$ cat src/rtl/alu_op_sequencer.sv
// rtl/alu_op_sequencer.sv - command sequencer driving a 16-bit ALU from a small register file
// Loads complete in IDLE at one per clock; ALU ops take IDLE -> EXEC -> RESP.
module alu_op_sequencer #(
  parameter int WIDTH = 16,
  parameter int NREGS = 4,
  parameter int RAW   = 2
) (
  input  logic             clk,
  input  logic             reset,
  input  logic             cmd_valid,
  output logic             cmd_ready,
  input  logic             cmd_load,
  input  logic [3:0]       cmd_select,
  input  logic             cmd_mode,
  input  logic             cmd_use_cf,
  input  logic [RAW-1:0]   cmd_srca,
  input  logic [RAW-1:0]   cmd_srcb,
  input  logic [RAW-1:0]   cmd_dst,
  input  logic [WIDTH-1:0] cmd_imm,
  output logic [WIDTH-1:0] alu_in_a,
  output logic [WIDTH-1:0] alu_in_b,
  output logic [3:0]       alu_select,
  output logic             alu_mode,
  output logic             alu_carry_in,
  input  logic [WIDTH-1:0] alu_result,
  input  logic             alu_cout,
  input  logic             alu_cmp,
  output logic             rsp_valid,
  input  logic             rsp_ready,
  output logic [WIDTH-1:0] rsp_data,
  output logic             rsp_carry,
  output logic             rsp_compare,
  output logic             carry_flag
);

  typedef enum logic [1:0] {IDLE, EXEC, RESP} state_t;

  state_t           state, state_nx;
  logic [WIDTH-1:0] rf [NREGS];
  logic [3:0]       op_select;
  logic             op_mode;
  logic             op_use_cf;
  logic [RAW-1:0]   op_srca;
  logic [RAW-1:0]   op_srcb;
  logic [RAW-1:0]   op_dst;

  always_ff @(posedge clk or posedge reset) begin
    if (reset) begin
      state       <= IDLE;
      for (int i = 0; i < NREGS; i++) rf[i] <= '0;
      carry_flag  <= 1'b0;
      rsp_data    <= '0;
      rsp_carry   <= 1'b0;
      rsp_compare <= 1'b0;
      op_select   <= '0;
      op_mode     <= 1'b0;
      op_use_cf   <= 1'b0;
      op_srca     <= '0;
      op_srcb     <= '0;
      op_dst      <= '0;
    end else begin
      state <= state_nx;
      case (state)
        IDLE: begin
          if (cmd_valid) begin
            if (cmd_load) begin
              rf[cmd_dst] <= cmd_imm;
            end else begin
              op_select <= cmd_select;
              op_mode   <= cmd_mode;
              op_use_cf <= cmd_use_cf;
              op_srca   <= cmd_srca;
              op_srcb   <= cmd_srcb;
              op_dst    <= cmd_dst;
            end
          end
        end
        EXEC: begin
          // Sources were presented combinationally this cycle, so dst may alias a source.
          rf[op_dst]  <= alu_result;
          rsp_data    <= alu_result;
          rsp_compare <= alu_cmp;
          carry_flag  <= op_mode & alu_cout;
          rsp_carry   <= op_mode & alu_cout;
        end
        default: ;
      endcase
    end
  end

  always_comb begin
    state_nx     = state;
    cmd_ready    = 1'b0;
    rsp_valid    = 1'b0;
    alu_in_a     = '0;
    alu_in_b     = '0;
    alu_select   = '0;
    alu_mode     = 1'b0;
    alu_carry_in = 1'b0;
    case (state)
      IDLE: begin
        cmd_ready = 1'b1;
        if (cmd_valid && !cmd_load) state_nx = EXEC;
      end
      EXEC: begin
        alu_in_a     = rf[op_srca];
        alu_in_b     = rf[op_srcb];
        alu_select   = op_select;
        alu_mode     = op_mode;
        alu_carry_in = op_use_cf & carry_flag;
        state_nx     = RESP;
      end
      RESP: begin
        rsp_valid = 1'b1;
        if (rsp_ready) state_nx = IDLE;
      end
      default: state_nx = IDLE;
    endcase
  end

endmodule

$ cat config.mk
export PLATFORM = ihp-sg13g2
export DESIGN_NAME = alu_op_sequencer
export DESIGN_NICKNAME = d
export VERILOG_FILES = /design/src/rtl/alu_op_sequencer.sv
export SDC_FILE = /design/constraint.sdc
export NUM_CORES = 1
export LEC_CHECK = 0
export ABC_AREA = 1
export BUFFER_PORTS_ARGS = -buffer_cell sg13g2_buf_1
export CAP_MARGIN = 20
export CELL_PAD_IN_SITES_DETAIL_PLACEMENT = 0
export CELL_PAD_IN_SITES_GLOBAL_PLACEMENT = 2
export CORE_UTILIZATION = 38
export CTS_CLUSTER_SIZE = 8
export DETAILED_ROUTE_END_ITERATION = 10
export PLACE_DENSITY = 0.84
export SLEW_MARGIN = 20
export SYNTH_ARGS = -nofsm -noshare
export SYNTH_HDL_FRONTEND = slang
export SYNTH_SLANG_ARGS = --single-unit
$ cat constraint.sdc
create_clock -name clk -period 6.9 [get_ports clk]
set_input_delay 1.38 -clock clk [delete_from_list [all_inputs] [get_ports clk]]
set_output_delay 1.38 -clock clk [all_outputs]
set_load 0.02 [all_outputs]
After elaboration in Yosys (flattened, before gate mapping)
Index checks and enable logic that the tools add are counted.
Word-level totals
  register bits: 96
  latch bits: 0
  memory bits (writable): 0
  ROM bits: 0
  bits of input ports: 51
  output and inout port bits: 59
  word-level logic and storage cells: 67
  memories kept: 0
Cells by class
  $add $sub $neg: 0
  multiply operators: 0
  divide/modulo/power cells: 0
  magnitude comparators: 6
  equality and inequality tests: 6
  shift operators: 0
  multiplexer cells: 25
  bitwise gates (word level): 7
  reductions and logical operators: 9
Operator list (count)
  bitwise mux 64 bit: 2
  two-way mux 16 bit: 8
  two-way mux 64 bit: 2
  one-hot mux 64 bit (2 select lines): 1
  binary-select mux 16 bit (select 2 bit): 2
  demux 16 bit (select 2 bit): 2
  >= comparator 3 bit (second input constant): 4
  inverter 2 -> 3 bit: 4
  != test 2 bit (second input constant): 4
  < comparator 3 x 1 -> 1 bit (second input constant): 2
  one-hot mux 2 bit (3 select lines): 1
  AND reduction 3 bit: 2
  two-way mux 1 bit: 4
  two-way mux 2 bit: 2
  two-way mux 4 bit: 1
  logical AND 1 bit: 3
  bitwise AND 1 bit: 2
  equality test 2 x 1 -> 1 bit (second input constant): 1
  equality test 2 bit (second input constant): 1
  zero test 2 bit: 1
  AND reduction 2 bit: 1
  nonzero test 2 bit: 1
  zero test 1 bit: 1
  inverter 1 bit: 1

Longest topological paths before layout
Gate-level depths: netlist (run 1).
  depth in word-level cells: 9
  depth in mapped cells: 9
  mapped depth without buffers: 7

Least setup slack after synthesis (run 1)
No wires, ideal clock.
  path type: flip-flop to output port
  from: register state[1]
  to: output port alu_in_a[10]
  arrival: 0.833 ns
  setup slack: 4.687 ns
  stages on the path, launching flop included: 8
  path buffers: 4
  cell sequence: dfrbpq_1 inv_2 nand2_1 buf_2 buf_4 buf_8 buf_1 a21oi_1
On the way
  word-level cells in the longest chain between the ends: 2
RTL lines
  start, declared: RTL line 38  | state_t state, state_nx;
  start signal, assigned: RTL line 62  | state <= state_nx;
  equality test 2 x 1 -> 1 bit: RTL line 100  | case (state)
  two-way mux 16 bit: RTL line 100
  end, declared: RTL line 20  | output logic [WIDTH-1:0] alu_in_a,
No other way between the ends.

Final worst setup path (run 1)
  from: register op_srcb[0]
  to: output port alu_in_b[4]
On the way
  word-level cells in the longest chain between the ends: 5
RTL lines
  start, declared: RTL line 44  | logic [RAW-1:0] op_srcb;
  start signal, assigned: RTL line 73  | op_srcb <= cmd_srcb;
  inverter 2 -> 3 bit (implied by the code): RTL line 107  | alu_in_b = rf[op_srcb];
  binary-select mux 16 bit (select 2 bit): RTL line 107
  two-way mux 16 bit (implied by the code) (2 in series): RTL line 107
  two-way mux 16 bit: RTL line 100
  end, declared: RTL line 21  | output logic [WIDTH-1:0] alu_in_b,
No other way between the ends. The select of a mux whose other input is x is not followed.

==> metrics.txt, run 1 <==
design area=12800 um^2; PostCTS Resize Cnt=0; share of cells above drive strength 1=0.0578; core area=28300 um^2; max incr delay on CP=210 ps; die area=42400 um^2; Ys Warns=1; # Max-Cap Violations=0; switch share=0.253; fmax=0.349 GHz; clock skew=10.3 ps; final setup TNS=0 ps; Ports=110; crit path DAT=1490 ps; Hold Path Class=flop to flop; Clk network pwr share=0.269; WP buf/inv=5; Total Wirelength=27.1 mm; Register Area=4700 um^2; routed via count=6066; Post-CTS Setup Bufs=0; tap cells=0; fill cell count=1793; register area share after synthesis=0.423; CTS tree=built; H-tree depth=4; 1st-iter DRT viols=319; total CTS buffers=17; post-synthesis cell area=11100 um^2; flops & latches, synth=96; path depth of the worst reg2reg path=12; crit path kind=flop to primary output; vias in the first global route=6488; GPL Wtd Cong=0.548; failing checks=max-fanout violations; Initial Util=0.392; hold path depth=2; Synth Area per Inst=13.3 um^2; Combinational Power Share=0.203; DR DRC count=0; R2R Path Start=state[1]; internal power=0.00142 W; die boundary height=206 um; Worst setup SP type=flop; First-pass DRT Iterations=5; Slew Limit Fails=0; worst path cell trace=inv_1, buf_1, buf_1, buf_1, a21oi_1, o21ai_1, a21oi_1, buf_1; FP Rows=44; worst skew pair latency=300 ps; FF-to-FF setup slack=4970 ps; cell area power density=149 nW/um^2; cell total after placement=987; Final ANT Viol Nets=0; Flop pwr share=0.527; Hold Path End=op_mode; Worst Hold Launch=op_mode; Leakage=1020 nW; CTS root buffer=buf_8; vias per cell=6.04; Reg2Reg Capture Point=rf[53]; final period utilization=0.415; CP Max Fanout=8; die width=206 um; hold_ws=288 ps; final net count=1057; normalized max-slew margin=0.888; initial antenna violation count=0; final setup vio count=0; non-filler cells, final=1004; Area Overhead vs Synth=15.3%; Period minus WS final=2870 ps; grt ovf=0; Top Family by Delay on Critical Path=buffers and inverters; most numerous cell on the critical path=buf_1; clock tree buffer depth=2; status=finished, violations left; clk sinks=96; Crit. End Element=primary output; Placed Area=12100 um^2; Antenna Cells=0; Post-DP HPWL=22.5 mm; I/O Buffers=109; worst slew pin tran=280 ps; Routed WL per cell=27.0 um; unrepaired setup endpoints after global routing=false; GRT Overall Usage=0.0867; Syn Nets=889; Cell variety after synth=19; CTS clk-pin slew, worst paths=30 ps; pin count of the biggest net entering global routing=17; Final Hold Viols=0; maximum vdd ir drop=9.44 mV; Crit-path slowest cell=dfrbpq_1; area of the multi-input gates=5460 um^2; first-pass GRT wire length=41.9 mm; Psw=0.000481 W; post-synthesis cell count=838; Critical Path RT=5520 ps; hold buffer count at CTS=0; max-fanout violation count=1
cell usage after synthesis:
cell type	n	area, um^2
nand2_2	27	294
and3_1	1	12.7
buf_4	2	29.0
nor2b_1	2	18.1
buf_8	5	118
nor2_1	11	79.8
inv_1	49	267
inv_2	4	29.0
nand2_1	199	1440
nor2_2	8	87.1
mux2_1	17	308
nand2b_1	1	9.07
buf_1	38	276
o21ai_1	70	635
dfrbpq_1	96	4700
inv_4	2	21.8
nand3_1	181	1640
a21oi_1	103	934
buf_2	22	200
power by group through the flow:
| stage | Clock [W] | Combinational (W) | Sequential [W] |
|---|---|---|---|
| 2_1_floorplan | 0 | 0.000257 | 0.00101 |
| 3_3_place_gp | 0 | 0.000384 | 0.00101 |
| 3_5_place_dp | 0 | 0.000386 | 0.00101 |
| 4_1_cts | 0.000519 | 0.000387 | 0.00101 |
| 5_1_grt | 0.000537 | 0.000434 | 0.00102 |
| 6_report | 0.000513 | 0.000387 | 0.00100 |
how the worst max path moves through the flow:
stage               start            to  cells after the start
2_1_floorplan       reset    carry_flag                      1
3_3_place_gp        reset  op_select[3]                      6
3_5_place_dp        reset  op_select[3]                      6
4_1_cts        op_srca[0]  alu_in_a[12]                      7
5_1_grt        op_srcb[0]   alu_in_b[1]                      7
6_report       op_srcb[0]   alu_in_b[4]                      8
cell type report:
cell class	count	area share
clock buffer	17	0.0585
inverter	55	0.0248
multi-input combinational	620	0.427
sequential	96	0.367
timing repair buffer	216	0.122
tightest hold or removal path, delay by kind of cell (launching register included):
kind             cells  cell delay (ps)
AND/OR/NAND/NOR      1               40
AO/OA/AOI/OAI        1               40
flip-flops           1              170
through the flow:
stage          setup WS [ps]  power, W  utilization
2_1_floorplan           3660   0.00127            -
3_5_place_dp            4220   0.00140        0.425
3_3_place_gp            4250   0.00140        0.425
6_report                4030   0.00190        0.452
5_1_grt                 3870   0.00199        0.452
4_1_cts                 4020   0.00191        0.452
cells by family (layout without fill, tap and decap cells):
family | after synthesis | after routing | share of synthesized area
flops | 96 | 96 | 0.423
mux | 17 | 17 | 0.0278
compound gates | 173 | 173 | 0.141
buf+inv | 122 | 288 | 0.0846
simple gates | 430 | 430 | 0.323
routing by layer:
layer | global-route usage | up-vias | wire length [um]
Metal1 | - | 3213 | -
Metal2 | 0.177 | 2741 | 11900
Metal3 | 0.169 | 106 | 14700
Metal4 | 0.000525 | 6 | 376
Metal5 | 0 | - | 38
layout by cell type, fill, tap and decap left out, drive strengths merged:
master and instances:
nand3 181, nand2 226, mux2 17, and3 1, nor2b 2, buf 233
nor2 19, o21ai 70, dfrbpq 96, a21oi 103, inv 55, nand2b 1
state kept, by name, summed over array words and instances (netlist names), 2 cells and up:
| signal | flops |
|---|---|
| state | 2 |
| op_select | 4 |
| op_srcb | 2 |
| op_srca | 2 |
| op_dst | 2 |
| rf | 64 |
| rsp_data | 16 |
Power figures use the tool's default switching activity.
==> run 2, diff against run 1 <==
--- a/config.mk
+++ b/config.mk
@@ -5,15 +5,15 @@
 export SDC_FILE = /design/constraint.sdc
 export NUM_CORES = 1
 export LEC_CHECK = 0
-export ABC_AREA = 1
+export ABC_AREA = 0
 export BUFFER_PORTS_ARGS = -buffer_cell sg13g2_buf_1
 export CAP_MARGIN = 20
 export CELL_PAD_IN_SITES_DETAIL_PLACEMENT = 0
 export CELL_PAD_IN_SITES_GLOBAL_PLACEMENT = 2
-export CORE_UTILIZATION = 38
+export CORE_UTILIZATION = 35
 export CTS_CLUSTER_SIZE = 8
 export DETAILED_ROUTE_END_ITERATION = 10
-export PLACE_DENSITY = 0.84
+export PLACE_DENSITY = 0.76
 export SLEW_MARGIN = 20
 export SYNTH_ARGS = -nofsm -noshare
 export SYNTH_HDL_FRONTEND = slang
==> constraint.sdc (replaced) <==
create_clock -name clk -period 2.51 [get_ports clk]
set_input_delay 0.502 -clock clk [delete_from_list [all_inputs] [get_ports clk]]
set_output_delay 0.502 -clock clk [all_outputs]
set_load 0.02 [all_outputs]
==> metrics.txt, run 2 <==
Hold Path End=rf[48]; Worst Hold Launch=rf[48]; unrepaired setup endpoints after global routing=false; total CTS buffers=17 (unchanged); Routed WL per cell=37.4 um (+39%); final setup TNS=0 ps (unchanged); R2R Path Start=state[0]; flops & latches, synth=96 (unchanged); hold buffer count at CTS=0 (unchanged); Worst setup SP type=flop; Final Hold Viols=0 (unchanged); crit path DAT=1540 ps (+50 ps); share of cells above drive strength 1=0.0363 (-0.0215); fill cell count=1741 (-2.9%); grt ovf=0 (unchanged); pin count of the biggest net entering global routing=17 (unchanged); Area Overhead vs Synth=15.2% (about the same); CTS root buffer=buf_8; Ys Warns=1 (unchanged); first-pass GRT wire length=38.7 mm (-7.8%); cell total after placement=672 (-32%); FP Rows=44 (unchanged); maximum vdd ir drop=8.88 mV (-6.0%); failing checks=max-fanout violations; H-tree depth=4 (unchanged); tap cells=0 (unchanged); die boundary height=203 um (-1.3%); worst slack at placement=679 ps (-3540 ps); Synth area leader=dfrbpq_1; max-fanout violation count=1 (unchanged); Initial Util=0.355 (-0.0371); Metal3 WL post-DR=11.4 mm (-23%); routed wl Metal4=1.12 mm (+200%); crit path kind=flop to primary output; PnR worst setup slack=471 ps (-3560 ps); Critical Path RT=2010 ps (-3510 ps); most common cell after layout, fill and taps aside=buf_1; register area share after synthesis=0.474 (+0.0510); cell area power density=526 nW/um^2 (+250%); post-synthesis cell area=9920 um^2 (-11%); routed via count=4661 (-23%); clk sinks=96 (unchanged); top-area cell type share of the netlist area=0.474 (+0.0510); status=finished, violations left; Cell variety after synth=22 (+3); vias per cell=6.76 (+12%); Synth Area per Inst=18.3 um^2 (+38%); I/O Buffers=109 (unchanged); Crit. End Element=primary output; Final ANT Viol Nets=0 (unchanged); post-synthesis cell count=542 (-35%); Reg2Reg Capture Point=rf[27]; First-pass DRT Iterations=4 (-1); Syn Nets=593 (-33%); Post-DP HPWL=19.7 mm (-13%); DR DRC count=0 (unchanged); CP Max Fanout=7 (-1); hold path depth=2 (unchanged); Leakage=1090 nW (+7.0%); Total Wirelength=25.8 mm (-4.8%); Ports=110 (unchanged); worst skew pair latency=310 ps (about the same); Biggest register=rf; non-filler cells, final=689 (-31%); Post-CTS Setup Bufs=0 (unchanged); clock tree buffer depth=2 (unchanged); main flop type after synthesis=dfrbpq_1; die width=203 um (-1.3%); fmax=0.490 GHz; die area=41300 um^2 (-2.6%); GRT Overall Usage=0.0841 (-0.00257); Antenna Cells=0 (unchanged); Slew Limit Fails=0 (unchanged); Hold Path Class=flop to flop; CTS clk-pin slew, worst paths=30 ps (about the same); final net count=742 (-30%); Synth area leaders=dfrbpq_1 (47%), mux4_1 (12%), a22oi_1 (7.0%); clock skew=19.8 ps (+9.50 ps); GPL Wtd Cong=0.480 (-12%); max FFs per register=64 (unchanged); PostCTS Resize Cnt=0 (unchanged); path depth of the worst reg2reg path=6 (-6); most frequent cells in the layout=buf_1 (183), dfrbpq_1 (96), inv_1 (68), nand3_1 (66), o21ai_1 (66); Period minus WS final=2040 ps; Register Area=4700 um^2 (unchanged); final period utilization=0.812; CTS tree=built; # Max-Cap Violations=0 (unchanged); area of the multi-input gates=4230 um^2 (-23%); vias in the first global route=5032 (-22%); most numerous cell in the Yosys netlist=dfrbpq_1; core area=27900 um^2 (-1.4%); top cell types by occurrence after synthesis=dfrbpq_1 (96), inv_1 (68), nand3_1 (66), o21ai_1 (66), a22oi_1 (64); normalized max-slew margin=0.817 (-0.0714); FF-to-FF setup slack=930 ps (-4040 ps); initial antenna violation count=0 (unchanged); final setup vio count=0 (unchanged); worst slew pin tran=459 ps (+179 ps); WL Metal2=13.3 mm (+11%); 1st-iter DRT viols=289 (-9.4%); largest registers=rf (64), rsp_data (16), op_select (4)
[run 2: cell types whose count changed after synthesis, moves of 6 or more]
cell     delta
nor2_1      -8
nand2_2    -27
nand3_1   -115
inv_1      +19
a22oi_1    +64
mux2_1     +11
mux4_1     +32
a21oi_1   -103
and2_1     +42
nand2_1   -196
nor2_2      -6
buf_1      -12
[run 2: cell families after synthesis]
logic type | after synthesis | share of synthesized area
and+or+nand+nor | 131 | 0.122
AOI/OAI and AO/OA | 130 | 0.130
buffers and inverters | 125 | 0.0988
DFF | 96 | 0.474
muxes | 60 | 0.174
[run 2: worst max-delay path, stage by stage, from the launching register on]
cell and delay [ps]:
dfrbpq_1 350, buf_1 350, mux4_1 310, and2_1 110, buf_1 120
[run 2: final cells by class]
cell class	count	share of cell area
clock buffer	17	0.0656
inverter	68	0.0324
multi-input combinational	321	0.371
sequential	96	0.412
timing repair buffer	187	0.119
[run 2: worst max path at each step]
| stage | from | end | cells after the start |
|---|---|---|---|
| 2_1_floorplan | reset | carry_flag | 1 |
| 3_3_place_gp | cmd_dst[0] | rf[10] | 6 |
| 4_1_cts | op_srca[0] | alu_in_a[0] | 4 |
| 5_1_grt | op_srcb[0] | alu_in_b[13] | 4 |
| 6_report | op_srca[0] | alu_in_a[0] | 4 |
| 3_5_place_dp | cmd_dst[0] | rf[6] | 6 |
[run 2: metrics by stage]
step / hold slack (ps) / power, W / area, um^2 / utilization
floorplan: 272 / 0.00418 / 9920 / -
CTS: 297 / 0.00604 / 11400 / 0.409
global placement: 290 / 0.00457 / 10700 / 0.382
global route: 314 / 0.00627 / 11400 / 0.409
detailed placement: 289 / 0.00460 / 10700 / 0.382
finish: 301 / 0.00601 / 11400 / 0.409
[run 2: per-layer routing]
| metal | vias to the layer above | share of wire | track usage |
|---|---|---|---|
| Metal1 | 2331 | - | - |
| Metal2 | 2197 | 0.52 | 0.213 |
| Metal3 | 133 | 0.44 | 0.131 |
| Metal4 | 0 | 0.043 | 0.00172 |
| Metal5 | - | 0 | 0 |
[run 2: report_power, final]
group	switching (W)	internal, W	total (W)
Sequential	0.000322	0.00289	0.00321
Combinational	0.000646	0.000734	0.00138
Clock	0.000468	0.000954	0.00142
